[src/rtl/fifo_arb_pkg.sv]
// Shared types and constants for the FIFO write arbiter.
package fifo_arb_pkg;

   // FSM encoding; only these three values are ever reachable.
   typedef enum logic [1:0] {
      ST_IDLE   = 2'd0,
      ST_ACTIVE = 2'd1,
      ST_STALL  = 2'd2
   } arb_state_e;

   localparam int DEF_FIFO_WIDTH = 16;
   localparam int DEF_NUM_REQ    = 4;
   localparam int CNT_W          = 16;

   // Width of a requester index; never below one bit so two requesters still work.
   function automatic int idx_width(input int n);
      return (n <= 2) ? 1 : $clog2(n);
   endfunction

endpackage

[src/rtl/rr_arbiter.sv]
// Combinational round-robin picker: scans req starting at ptr, wrapping at NUM_REQ-1.
module rr_arbiter
   import fifo_arb_pkg::*;
#(
   parameter int NUM_REQ = DEF_NUM_REQ,
   parameter int IDX_W   = idx_width(NUM_REQ)
) (
   input  logic [NUM_REQ-1:0] req,
   input  logic [IDX_W-1:0]   ptr,
   output logic [NUM_REQ-1:0] gnt,
   output logic [IDX_W-1:0]   winner,
   output logic               found
);

   // First set request at or after ptr wins.
   always_comb begin
      int               idx;
      logic [IDX_W-1:0] idx_v;
      // NOTE: every output gets a default before the loop so no path leaves a value unassigned (no latch).
      gnt    = '0;
      winner = '0;
      found  = 1'b0;
      for (int k = 0; k < NUM_REQ; k++) begin
         idx = int'(ptr) + k;
         if (idx >= NUM_REQ) idx = idx - NUM_REQ;
         idx_v = IDX_W'(idx);
         if (!found && req[idx_v]) begin
            found      = 1'b1;
            winner     = idx_v;
            gnt[idx_v] = 1'b1;
         end
      end
   end

endmodule

[src/rtl/fifo_wr_arbiter.sv]
// Round-robin arbiter sharing one FIFO write port among NUM_REQ requesters.
// Grants are throttled by FIFO full/almostfull, the write is registered one
// cycle later, and the FIFO acknowledge two cycles after the grant is routed
// back to the requester that owned the write.
// Optional: define FIFO_ARB_STATS_EN to build saturating per-requester grant counters.
module fifo_wr_arbiter
   import fifo_arb_pkg::*;
#(
   parameter int FIFO_WIDTH = DEF_FIFO_WIDTH,
   parameter int NUM_REQ    = DEF_NUM_REQ
) (
   input  logic                          clk,
   input  logic                          rst,
   input  logic [NUM_REQ-1:0]            req,
   input  logic [NUM_REQ*FIFO_WIDTH-1:0] req_data,
   output logic [NUM_REQ-1:0]            gnt,
   output logic [FIFO_WIDTH-1:0]         data_in,
   output logic                          wr_en,
   input  logic                          full,
   input  logic                          almostfull,
   input  logic                          wr_ack,
   input  logic                          overflow,
   output logic [NUM_REQ-1:0]            ack_out,
   output logic [NUM_REQ-1:0]            nack_out,
   output logic                          err_overflow,
   output logic [1:0]                    state,
   output logic [NUM_REQ*CNT_W-1:0]      grant_cnt
);

   localparam int IDX_W = idx_width(NUM_REQ);

   arb_state_e              state_q, state_d;
   logic [IDX_W-1:0]        ptr_q, ptr_d;
   logic                    wr_en_q, wr_en_d;
   logic [FIFO_WIDTH-1:0]   data_in_q, data_in_d;
   logic                    own1_vld_q, own1_vld_d;
   logic [IDX_W-1:0]        own1_idx_q, own1_idx_d;
   logic                    own2_vld_q, own2_vld_d;
   logic [IDX_W-1:0]        own2_idx_q, own2_idx_d;
   logic                    err_q, err_d;

   logic [NUM_REQ-1:0]      arb_gnt;
   logic [IDX_W-1:0]        arb_winner;
   logic                    arb_found;
   logic                    req_any;
   logic                    can_grant;
   logic                    grant_ok;
   logic [FIFO_WIDTH-1:0]   sel_data;

   rr_arbiter #(
      .NUM_REQ (NUM_REQ),
      .IDX_W   (IDX_W)
   ) u_rr_arbiter (
      .req    (req),
      .ptr    (ptr_q),
      .gnt    (arb_gnt),
      .winner (arb_winner),
      .found  (arb_found)
   );

   // Almostfull leaves room for exactly the write already in flight, so no grant then.
   assign req_any   = |req;
   assign can_grant = !full && !(almostfull && wr_en_q);
   assign grant_ok  = arb_found && can_grant && !rst;
   assign gnt       = grant_ok ? arb_gnt : '0;

   // Select the winning requester's word.
   always_comb begin
      sel_data = '0;
      for (int i = 0; i < NUM_REQ; i++) begin
         if (arb_winner == IDX_W'(i)) sel_data = req_data[i*FIFO_WIDTH +: FIFO_WIDTH];
      end
   end

   // Next-state, pointer, write port and owner pipeline.
   always_comb begin
      state_d    = state_q;
      ptr_d      = ptr_q;
      wr_en_d    = grant_ok;
      data_in_d  = data_in_q;
      own1_vld_d = grant_ok;
      own1_idx_d = arb_winner;
      own2_vld_d = own1_vld_q;
      own2_idx_d = own1_idx_q;
      err_d      = err_q | overflow;

      if (grant_ok) begin
         data_in_d = sel_data;
         ptr_d     = (arb_winner == IDX_W'(NUM_REQ - 1)) ? '0 : arb_winner + IDX_W'(1);
      end

      if (req_any && !can_grant) state_d = ST_STALL;
      else if (grant_ok)         state_d = ST_ACTIVE;
      else if (!req_any)         state_d = ST_IDLE;
   end

   // Route the FIFO acknowledge to the owner of the write two cycles after its grant.
   always_comb begin
      ack_out  = '0;
      nack_out = '0;
      if (own2_vld_q && !rst) begin
         if (wr_ack) ack_out[own2_idx_q]  = 1'b1;
         else        nack_out[own2_idx_q] = 1'b1;
      end
   end

   // State registers; reset drops any ownership still in flight.
   always_ff @(posedge clk or posedge rst) begin
      // NOTE: sequential state uses non-blocking assignments so every flop samples pre-edge values.
      if (rst) begin
         state_q    <= ST_IDLE;
         ptr_q      <= '0;
         wr_en_q    <= 1'b0;
         data_in_q  <= '0;
         own1_vld_q <= 1'b0;
         own1_idx_q <= '0;
         own2_vld_q <= 1'b0;
         own2_idx_q <= '0;
         err_q      <= 1'b0;
      end else begin
         state_q    <= state_d;
         ptr_q      <= ptr_d;
         wr_en_q    <= wr_en_d;
         data_in_q  <= data_in_d;
         own1_vld_q <= own1_vld_d;
         own1_idx_q <= own1_idx_d;
         own2_vld_q <= own2_vld_d;
         own2_idx_q <= own2_idx_d;
         err_q      <= err_d;
      end
   end

   assign state        = state_q;
   assign wr_en        = wr_en_q;
   assign data_in      = data_in_q;
   assign err_overflow = err_q;

`ifdef FIFO_ARB_STATS_EN
   logic [CNT_W-1:0] cnt_q [NUM_REQ];
   logic [CNT_W-1:0] cnt_d [NUM_REQ];

   // Count grants per requester, saturating at all-ones.
   always_comb begin
      for (int i = 0; i < NUM_REQ; i++) begin
         cnt_d[i] = cnt_q[i];
         if (gnt[i] && (cnt_q[i] != {CNT_W{1'b1}})) cnt_d[i] = cnt_q[i] + CNT_W'(1);
      end
   end

   // Counter registers.
   always_ff @(posedge clk or posedge rst) begin
      if (rst) begin
         for (int i = 0; i < NUM_REQ; i++) cnt_q[i] <= '0;
      end else begin
         for (int i = 0; i < NUM_REQ; i++) cnt_q[i] <= cnt_d[i];
      end
   end

   // Pack counters onto the flat output bus.
   always_comb begin
      grant_cnt = '0;
      for (int i = 0; i < NUM_REQ; i++) grant_cnt[i*CNT_W +: CNT_W] = cnt_q[i];
   end
`else
   assign grant_cnt = '0;
`endif

endmodule

[config.mk]
export PLATFORM = asap7
export DESIGN_NAME = fifo_wr_arbiter
export DESIGN_NICKNAME = d
export VERILOG_FILES = /design/src/rtl/fifo_arb_pkg.sv /design/src/rtl/rr_arbiter.sv /design/src/rtl/fifo_wr_arbiter.sv
export SDC_FILE = /design/constraint.sdc
export NUM_CORES = 1
export LEC_CHECK = 0
export ABC_AREA = 1
export BUFFER_PORTS_ARGS = -buffer_cell BUFx4_ASAP7_75t_R
export CAP_MARGIN = 15
export CORE_ASPECT_RATIO = 0.5
export CORE_MARGIN = 1
export CORE_UTILIZATION = 30
export CORNER = BC
export CTS_BUF_LIST = BUFx2_ASAP7_75t_R
export DETAILED_ROUTE_END_ITERATION = 10
export PLACE_DENSITY = 0.54
export SETUP_SLACK_MARGIN = 5.0
export SLEW_MARGIN = 20
export SYNTH_ARGS = -nofsm -noshare
export SYNTH_HDL_FRONTEND = slang
export SYNTH_SLANG_ARGS = --single-unit
[constraint.sdc]
# times in ps, capacitances in fF
create_clock -name clk -period 820 [get_ports clk]
set_clock_uncertainty 15 [all_clocks]
set_input_delay 41 -clock clk [delete_from_list [all_inputs] [get_ports clk]]
set_output_delay 41 -clock clk [all_outputs]
set_load 2 [all_outputs]
==> results by group, run 1 <==
Placed design
  – PortBufs: 105
  – Routability cong.: 0.5340
  – DP HPWL: 845.3 um

Clocking
  – Gates resized, CTS repair: 0
  – CTS sink count: 27
  – # Post-CTS Setup Buffers: 0
  – CTS buffer count: 3
  – Hold Buf Count CTS: 0
  – # H-tree levels: 1
  – CTS tree: done
  – Clock Root Buffer: BUFx2
  – Worst-path clk slew: 35 ps
  – CTS Buffer Depth: 2
  – Skew-Pair Late Insertion Delay: 39 ps

Critical path
  – Worst Reg2Reg Path Length in Cells: 10
  – CP peak stage delay: 93 ps
  – Setup crit start kind: flop
  – Worst Path Class, Setup: flop to output port
  – Critical-path top delay cell: DFFASRHQNx1
  – Crit path depth: 10
  – CP required: 764 ps
  – Nature of the critical path endpoint: output port
  – Critical Path Fanout Max: 29
  – Cell chain of the critical path: INVx4 -> NAND2x1 -> NAND2x1 -> NOR2x1 -> OAI21x1 -> OA21x2 -> AND2x2 -> INVx1 -> NOR2x1 -> BUFx4
  – Data arrival, critical path: 433 ps
  – CP delay by family, top: buffers and inverters
  – Crit path buf inv count: 3

Floorplanning
  – Die H: 10.47 um
  – I/O pin count: 170
  – Die X: 18.94 um
  – Std-Cell Rows: 31
  – Core ar.: 141.5 sq um
  – Starting Density: 30.43%
  – Die area: 198.3 sq um

Pwr
  – Max IR drop VDD: 2.755 mV
  – Leakage Power: 0.02946 uW
  – Power density over cell area: 12,080 mW/mm^2

Synth
  – Synthesized instance count: 376
  – Simple-gate portion of the synthesized area: 39.79%
  – Complex-gate fraction of the synthesized area: 15.34%
  – Async S/R FF share, synth: 100.0%
  – Main combinational cell family by area after synthesis: simple AND/OR/NAND/NOR gates
  – Synthesized area: 43.06 sq um
  – Top-area cell type share of the netlist area: 23.77%
  – Library cells used by synthesis: 28
  – Post-synthesis adder-cell area fraction: 0%
  – Largest area contributor in the netlist: DFFASRHQNx1
  – Synth Flop Type: DFFASRHQNx1
  – Seq/Total Area, Yosys: 23.77%
  – XOR/XNOR share of the synthesized area: 0.7450%
  – Warnings, synthesis: 1
  – Syn Area/Cell: 0.1145 sq um
  – Largest cells by area after synthesis: DFFASRHQNx1, NAND3x1, BUFx2
  – Number of synthesized register bits: 27

Status
  – Status: finished, final reports clean

Timing
  – Slew Limit Fails: 0
  – RSZ-0062 raised after global routing: false
  – Worst-Margin Slew: 125.5 ps
  – Minimum clock period: 488.5 ps
  – Slew HR: 60.79%
  – Final hold vios: 0
  – Setup violations, final: 0
  – Setup TNS: 0 ps
  – Max Clock Freq: 2047 MHz
  – Final worst path period share: 59.58%

Routing
  – DRT iter0 DRCs: 25
  – DRT antenna net count: 0
  – Final Routed Wirelength: 967 um
  – Vias after detailed routing: 3,249
  – WL/cell: 1.712 um
  – DRC viols: 0
  – Pre-antenna DRT Iters: 3
  – Number of vias per cell: 5.750

Final layout
  – Commonest non-fill, non-tap cell in the layout: BUFx4
  – Final Core Density: 38.33%
  – Antenna cell count: 0
  – Most frequent cells in the layout: BUFx4, TIELOx1, NOR2x1
  – Final #Nets: 578
  – Share of layout cells above drive strength 1: 27.83%
  – Layout area overhead: 25.94%

Hold path
  – HP Class: input port to flop
  – Worst Hold Depth: 3

Global routing
  – Largest net degree at the start of global routing: 33
  – Vias in the first global route: 3,325
  – GRT Total Usage: 5.880%
  – First-pass GRT wire length: 1.506 mm
  – Grt total ovfl: 0

Flow run
  – Max Cap Viol: 0
-- sequential cells by signal, summed over array words and instances, names as in the netlist --
signal	count
own1_vld_q	1
own2_idx_q	2
data_in	16
err_overflow	1
state	2
own1_idx_q	2
own2_vld_q	1
ptr_q	2
-- metal layers --
metal  GRT usage (%)  vias to the layer above  wire (um)
M7                 0                        -          0
M3             11.57                      218        437
M4             2.209                      111         80
M2             11.27                     1632        336
M6                 0                        0          0
M1                 -                     1288          -
M5             3.912                        0        111
-- Yosys cell counts (2+ instances only) --
library cell,number
NAND2x1,41
AOI21x1,31
AND3x1,25
BUFx6f,2
NOR2x2,2
INVx1,44
AO21x1,5
NAND3x1,35
BUFx4f,5
DFFASRHQNx1,27
OA21x2,11
BUFx12f,2
BUFx3,6
BUFx2,65
NOR2x1,50
AND2x2,2
OAI21x1,11
AND3x4,2
-- layout make-up --
class | instances | area (sq um)
fill | 751 | 87.25
multi-input combinational | 222 | 24.06
timing repair buffer | 114 | 11.82
sequential | 27 | 10.24
tie | 91 | 3.980
inverter | 45 | 2.012
tap | 62 | 1.808
clock buffer | 3 | 0.2187
clock inverter | 1 | 0.08748
-- logic make-up (layout without fill, tap and decap cells) --
family	count (synthesis)	count (layout)
AND/OR/NAND/NOR	161	161
buffers and inverters	125	163
AO/OA/AOI/OAI	59	59
flip-flops	27	27
other	2	91
XOR/XNOR	2	2
-- where the power goes --
| group | leakage [uW] | switching [uW] | internal, uW |
|---|---|---|---|
| clock network | 0.000196 | 15.9 | 5.93 |
| logic | 0.0261 | 333 | 198 |
| registers | 0.00321 | 17.9 | 83.5 |
| total | 0.0295 | 367 | 288 |
-- per-stage QoR --
step | hold WS (ps) | setup WS (ps) | instance area, sq um | instances | power (uW)
global route | 0.5470 | 310.5 | 54.22 | 565 | 685.7
floorplan | 15.83 | 531.8 | 46.95 | 465 | 566.7
global placement | 16.04 | 382.9 | 52.90 | 553 | 614.3
CTS | 0.08785 | 330.2 | 53.93 | 561 | 661.6
finish | 2.645 | 331.5 | 54.22 | 565 | 655.0
detailed placement | 16.40 | 380.6 | 53.63 | 557 | 639.7
-- tightest hold or removal path: stages --
cell	delay [ps]
BUFx4	16
AOI21x1	8
AOI21x1	8
-- path summary, 6_finish.rpt --
path / slack [ps] / to / start
min: 3 / data_in[1] / req_data[49]
min reg2reg: 16 / own2_idx_q[0] / own1_idx_q[0]
min in group asynchronous: 6 / state[1] / rst
max in group asynchronous: 754 / own2_vld_q / rst
max: 331 / gnt[3] / ptr_q[0]
max reg2reg: 401 / ptr_q[1] / ptr_q[0]
No activity file was read; power rests on OpenSTA's default activity.
==> run 2, diff against run 1 <==
Settings changed: PLACE_DENSITY 0.54 to 0.56.
Clock period 820 ps to 440 ps, I/O delays scaled along.
==> run 2 against run 1 <==
  * Clock power up 96%
  * Sequential share of layout area down 0.89 points
  * Routed wire length up 5.0%
  * Critical endpoint is now gnt[0]
  * Cell count up 7.3%
  * Die area unchanged
  * Highest routed layer unchanged
  * Hold slack worse by 1.1 ps
  * Worst setup slack worse by 290 ps
  * Largest cell class unchanged
  * Power up 89%
  * Critical path depth unchanged
  * Global-route usage up 0.37 points
==> results by group, run 2 (same netlist as run 1, synthesis figures left out) <==
Timing
  – Slew HR: 63.03% (+2.2 points)
  – Max Clock Freq: 2521 MHz
  – Setup TNS: 0 ps (unchanged)
  – Setup violations, final: 0 (unchanged)
  – Final worst path period share: 90.15%
  – Slew Limit Fails: 0 (unchanged)
  – RSZ-0062 raised after global routing: false
  – Final hold vios: 0 (unchanged)
  – Minimum clock period: 396.7 ps
  – Worst-Margin Slew: 118.3 ps (-7.161 ps)

Final layout
  – Antenna cell count: 0 (unchanged)
  – Layout area overhead: 32.17%
  – Largest register FFs: 16 (unchanged)
  – Final #Nets: 619 (+7.1%)
  – Most frequent cells in the layout: BUFx4, TIELOx1, NOR2x1
  – Commonest non-fill, non-tap cell in the layout: BUFx4
  – Share of layout cells above drive strength 1: 33.27% (+5.4 points)

Placed design
  – Routability cong.: 0.5374 (+0.64%)
  – DP HPWL: 841.3 um (-0.47%)
  – PortBufs: 105 (unchanged)

Floorplanning
  – Core ar.: 141.5 sq um (unchanged)
  – Starting Density: 30.43% (unchanged)
  – Die area: 198.3 sq um (unchanged)
  – I/O pin count: 170 (unchanged)
  – Die X: 18.94 um (unchanged)
  – Die H: 10.47 um (unchanged)
  – Std-Cell Rows: 31 (unchanged)

Pwr
  – P_int: 543.4 uW (+89%)
  – Max IR drop VDD: 8.180 mV (+200%)
  – NetSw: 692.6 uW (+89%)
  – Net Sw Frac: 56.03% (about the same)
  – Total power: 1236 uW (+89%)
  – Clock power frac: 3.5% (+0.2 points)
  – Leakage Power: 0.03102 uW (+5.3%)
  – Power density over cell area: 21,720 mW/mm^2 (+80%)
  – Sequential share of power: 15.3% (-0.2 points)
  – Combinational group share of total power: 81.2% (about the same)

Global routing
  – Vias in the first global route: 3,580 (+7.7%)
  – GRT Total Usage: 6.250% (+0.37 points)
  – First-pass GRT wire length: 1.601 mm (+6.3%)
  – Largest net degree at the start of global routing: 33 (unchanged)
  – Grt total ovfl: 0 (unchanged)

Routing
  – DRT iter0 DRCs: 54 (+120%)
  – Vias after detailed routing: 3,410 (+5.0%)
  – Pre-antenna DRT Iters: 4 (+1)
  – DRC viols: 0 (unchanged)
  – WL/cell: 1.675 um (-2.1%)
  – Final Routed Wirelength: 1.015 mm (+5.0%)
  – Number of vias per cell: 5.627 (-2.1%)
  – DRT antenna net count: 0 (unchanged)

Clocking
  – CTS sink count: 27 (unchanged)
  – # H-tree levels: 1 (unchanged)
  – Worst-path clk slew: 37 ps (+2 ps)
  – Clock Root Buffer: BUFx2
  – CTS Buffer Depth: 2 (unchanged)
  – CTS buffer count: 3 (unchanged)
  – Gates resized, CTS repair: 0 (unchanged)
  – Skew-Pair Late Insertion Delay: 42 ps (+3 ps)
  – CTS tree: done

Critical path
  – CP peak stage delay: 93 ps (about the same)
  – Data arrival, critical path: 360 ps (-73 ps)
  – Critical-path top delay cell: DFFASRHQNx1
  – Worst Path Class, Setup: flop to output port
  – Setup crit start kind: flop
  – CP required: 403 ps (-361 ps)
  – Critical Path Fanout Max: 28 (-3.4%)
  – Cell chain of the critical path: INVx4 -> NAND2x1 -> NAND2x1 -> NOR2x1 -> OAI21x1 -> OA21x2 -> AND2x2 -> BUFx3 -> OA21x2 -> BUFx4
  – Nature of the critical path endpoint: output port

Flow run
  – Max Cap Viol: 0 (unchanged)

Status
  – Status: finished, final reports clean

Hold path
  – HP Class: input port to flop
==> run 2: repair_timing <==
action	CTS	global route
setup endpoints to repair	0	0
setup buffers	0	0
hold endpoints to repair	44	1
hold buffers	43	1
==> run 2: critical path: cells and delay by family, from the launching register on <==
family	cells	cell delay, ps
AOI/OAI and AO/OA	3	70
buffers and inverters	3	80
DFF	1	93
and+or+nand+nor	4	63
==> run 2: per-layer routing <==
| layer | routed length [um] | share of wire, % | vias to the layer above | GRT usage (%) |
|---|---|---|---|---|
| M1 | - | - | 1370 | - |
| M2 | 349 | 34 | 1690 | 12.62 |
| M3 | 469 | 46 | 241 | 12.31 |
| M4 | 93 | 9.2 | 109 | 2.228 |
| M5 | 102 | 10 | 0 | 3.508 |
| M6 | 0 | 0 | 0 | 0 |
| M7 | 0 | 0 | - | 0 |
==> run 2: through the flow <==
stage          area (sq um)  setup slack (ps)  instances  utilization, %  hold WS [ps]
2_1_floorplan         46.95             170.5        465               -         10.91
3_3_place_gp          53.39             89.29        558           37.74         16.07
3_5_place_dp          53.39             87.25        558           37.74         16.33
4_1_cts               56.83             41.06        605           40.17        0.5355
5_1_grt               56.91             26.20        606           40.22        0.1458
6_report              56.91             43.33        606           40.22         1.531
==> run 2: layout make-up <==
class                           count  area, sq um
Clock inverter                      1      0.08748
Timing Repair Buffer              155        14.51
Multi-Input combinational cell    222        24.06
Sequential cell                    27        10.24
Fill cell                         794        84.56
Tie cell                           91        3.980
Tap cell                           62        1.808
Inverter                           45        2.012
Clock buffer                        3       0.2187
==> run 2: power groups by stage <==
| stage | logic (uW) | registers, uW | clock network, uW |
|---|---|---|---|
| final | 1000 | 190 | 42.8 |
| after global routing | 1050 | 192 | 46.5 |
| after CTS | 1010 | 190 | 43.4 |
| after detailed placement | 956 | 193 | 0 |
| after global placement | 957 | 192 | 0 |
| after floorplan | 883 | 174 | 0 |
==> run 2: path summary, 6_finish.rpt <==
path	slack [ps]	from	endpoint	depth (start not counted)
setup / recovery	43	ptr_q[0]	gnt[0]	10
hold / removal	2	req_data[23]	data_in[7]	5
setup reg to reg	62	ptr_q[0]	data_in[8]	14
hold reg to reg	14	own1_idx_q[1]	own2_idx_q[1]	1
max in group asynchronous	381	rst	own1_idx_q[1]	4
min in group asynchronous	2	rst	state[1]	4
==> run 3, diff against run 2 <==
--- a/config.mk
+++ b/config.mk
@@ -14,5 +14,5 @@
 export CORNER = BC
-export CTS_BUF_LIST = BUFx2_ASAP7_75t_R
+export CTS_BUF_LIST = BUFx8_ASAP7_75t_R BUFx16f_ASAP7_75t_R
 export DETAILED_ROUTE_END_ITERATION = 10
-export PLACE_DENSITY = 0.56
+export PLACE_DENSITY_LB_ADDON = 0.3
 export SETUP_SLACK_MARGIN = 5.0
--- a/constraint.sdc
+++ b/constraint.sdc
@@ -5,2 +5,2 @@
 set_output_delay 22 -clock clk [all_outputs]
-set_load 2 [all_outputs]
+set_load 5 [all_outputs]
==> run 3 against run 2 <==
  * The run now ends with hold timing unresolved
  * First-iteration DRC count rose by 3.7%
  * Critical path depth decreased by 1
  * Global-route usage shrank 0.35 points
  * Combinational power barely moved
  * Cell count fell by 5.3%
  * Die area unchanged
  * Sequential cell count unchanged
  * Hold slack got worse by 1.8 ps
  * Clock-buffer cell count is the same
  * Register-to-register slack better by 24 ps
  * Largest cell class unchanged
  * Highest routed layer unchanged
==> results by group, run 3 (same netlist as run 1, synthesis figures left out) <==
Hold path
  – HP Class: input port to flop
  – HP Start: req_data[2]
  – Hold EP: data_in[2]
  – Worst Hold Depth: 4 (-1)

Timing
  – Max Clock Freq: 2502 MHz (-0.75%)
  – Minimum clock period: 399.7 ps (+3.016 ps)
  – Slew Limit Fails: 0 (unchanged)
  – Setup violations, final: 0 (unchanged)
  – Hold Slack: -0.2784 ps (-1.810 ps)
  – RSZ-0062 raised after global routing: false
  – Worst-Margin Slew: 113.7 ps (-4.631 ps)
  – Final worst path period share: 90.84% (+0.69 points)
  – Final hold vios: 2 (+2)
  – Setup TNS: 0 ps (unchanged)
  – Setup WS post-layout: 40.32 ps (-3.016 ps)
  – Slew HR: 64.47% (+1.4 points)

Final layout
  – Commonest non-fill, non-tap cell in the layout: BUFx4
  – Layout area overhead: 27.33%
  – Final non-filler cell total: 574 (-5.3%)
  – Antenna cell count: 0 (unchanged)
  – Largest register FFs: 16 (unchanged)
  – Most frequent cells in the layout: BUFx4, TIELOx1, NOR2x1
  – Fill cells: 774 (-2.5%)
  – Final Core Density: 38.75% (-1.5 points)
  – Share of layout cells above drive strength 1: 29.10% (-4.2 points)
  – Final #Nets: 587 (-5.2%)

Clocking
  – # Post-CTS Setup Buffers: 0 (unchanged)
  – CTS tree: done
  – # H-tree levels: 1 (unchanged)
  – Hold Buf Count CTS: 10 (-77%)
  – CTS buffer count: 3 (unchanged)
  – CTS Buffer Depth: 2 (unchanged)
  – Clock Root Buffer: BUFx8
  – Skew-Pair Late Insertion Delay: 36 ps (-6 ps)
  – Gates resized, CTS repair: 0 (unchanged)
  – CTS sink count: 27 (unchanged)
  – Worst-path clk slew: 16 ps (-21 ps)

Routing
  – M3 wire len: 442 um (-5.8%)
  – WL/cell: 1.667 um (-0.46%)
  – DRC viols: 0 (unchanged)
  – Vias after detailed routing: 3,290 (-3.5%)
  – Wl on M2: 324 um (-7.2%)
  – Pre-antenna DRT Iters: 2 (-2)
  – Final Routed Wirelength: 957 um (-5.7%)
  – Number of vias per cell: 5.732 (+1.9%)
  – DRT antenna net count: 0 (unchanged)
  – DRT iter0 DRCs: 56 (+3.7%)
  – M4 wire length: 89 um (-4.3%)

Pwr
  – Power density over cell area: 22,990 mW/mm^2 (+5.9%)
  – Leakage Power: 0.02983 uW (-3.8%)
  – Sequential share of power: 14.8% (-0.5 points)
  – P_int: 529.4 uW (-2.6%)
  – Combinational group share of total power: 80.3% (-0.9 points)
  – NetSw: 731.2 uW (+5.6%)
  – Max IR drop VDD: 5.140 mV (-37%)
  – Net Sw Frac: 58.00% (+2.0 points)
  – Clock power frac: 4.9% (+1.4 points)

Critical path
  – CP required: 403 ps (about the same)
  – FF-to-FF Start: ptr_q[0]
  – Nature of the critical path endpoint: output port
  – Data arrival, critical path: 363 ps (+3 ps)
  – Critical Path Fanout Max: 23 (-18%)
  – R2R setup slack: 86 ps (+24 ps)
  – Worst Path Class, Setup: flop to output port
  – Worst Reg2Reg Path Length in Cells: 12 (-2)
  – Setup crit start kind: flop
  – Worst R2R End: data_in[15]

Floorplanning
  – Die X: 18.94 um (unchanged)
  – I/O pin count: 170 (unchanged)
  – Std-Cell Rows: 31 (unchanged)
  – Starting Density: 30.43% (unchanged)
  – Core ar.: 141.5 sq um (unchanged)
  – Die area: 198.3 sq um (unchanged)
  – Die H: 10.47 um (unchanged)

Placed design
  – Routability cong.: 0.5326 (-0.89%)
  – Placed Cells: 560 (+0.36%)
  – PortBufs: 105 (unchanged)
  – DP HPWL: 822.7 um (-2.2%)
  – Pre-CTS WS: 84.58 ps (-2.667 ps)

Global routing
  – Grt total ovfl: 0 (unchanged)
  – Vias in the first global route: 3,301 (-7.8%)
  – Largest net degree at the start of global routing: 32 (-3.0%)
  – First-pass GRT wire length: 1.521 mm (-5.0%)
  – GRT Total Usage: 5.899% (-0.35 points)

Status
  – Status: complete, but fails checks
  – Failing checks: hold timing

Flow run
  – Max Cap Viol: 0 (unchanged)
## run 3: critical path, cell delays in order (launching register included)
cell,delay (ps)
DFFASRHQNx1,78
BUFx3,29
XNOR2x2,31
NOR2x1,17
OAI21x1,16
OAI21x1,17
NOR2x2,38
NAND2x1,44
NOR2x1,16
BUFx4,26
## run 3: area by class of cell
type                            count  area (sq um)  area share, %
Inverter                           45         2.012          3.670
Tie cell                           91         3.980          7.261
Clock buffer                        3        0.5249         0.9574
Multi-Input combinational cell    222         24.06          43.88
Timing Repair Buffer              123         12.15          22.15
Clock inverter                      1       0.05832         0.1064
Tap cell                           62         1.808          3.298
Sequential cell                    27         10.24          18.67
## run 3: power by group through the flow
stage               Combinational [uW]  Clock (uW)  Sequential (uW)
detailed placement                1020           0              189
finish                            1010        61.7              186
CTS                               1020        62.6              187
global route                      1060        64.6              190
floorplan                          936           0              174
global placement                  1020           0              189
## run 3: worst max-delay path by stage
stage,end,slack (ps),depth (start not counted),startpoint
2_1_floorplan,gnt[0],166,10,ptr_q[0]
3_3_place_gp,gnt[1],86,9,ptr_q[0]
3_5_place_dp,gnt[1],85,9,ptr_q[0]
4_1_cts,gnt[1],43,9,ptr_q[0]
5_1_grt,gnt[1],26,9,ptr_q[0]
6_report,gnt[1],40,9,ptr_q[0]
## run 3: through the flow
step / total power [uW] / cell area (sq um)
2_1_floorplan: 1110 / 46.95
3_3_place_gp: 1204 / 53.51
3_5_place_dp: 1208 / 53.51
4_1_cts: 1272 / 54.82
5_1_grt: 1316 / 54.82
6_report: 1261 / 54.82
## run 3: routing by layer
| layer | GRT usage [%] | share of wire (%) | vias to the layer above |
|---|---|---|---|
| M3 | 11.92 | 46 | 217 |
| M6 | 0 | 0 | 0 |
| M1 | - | - | 1306 |
| M4 | 1.974 | 9.3 | 116 |
| M2 | 11.53 | 34 | 1651 |
| M7 | 0 | 0 | - |
| M5 | 3.508 | 10 | 0 |
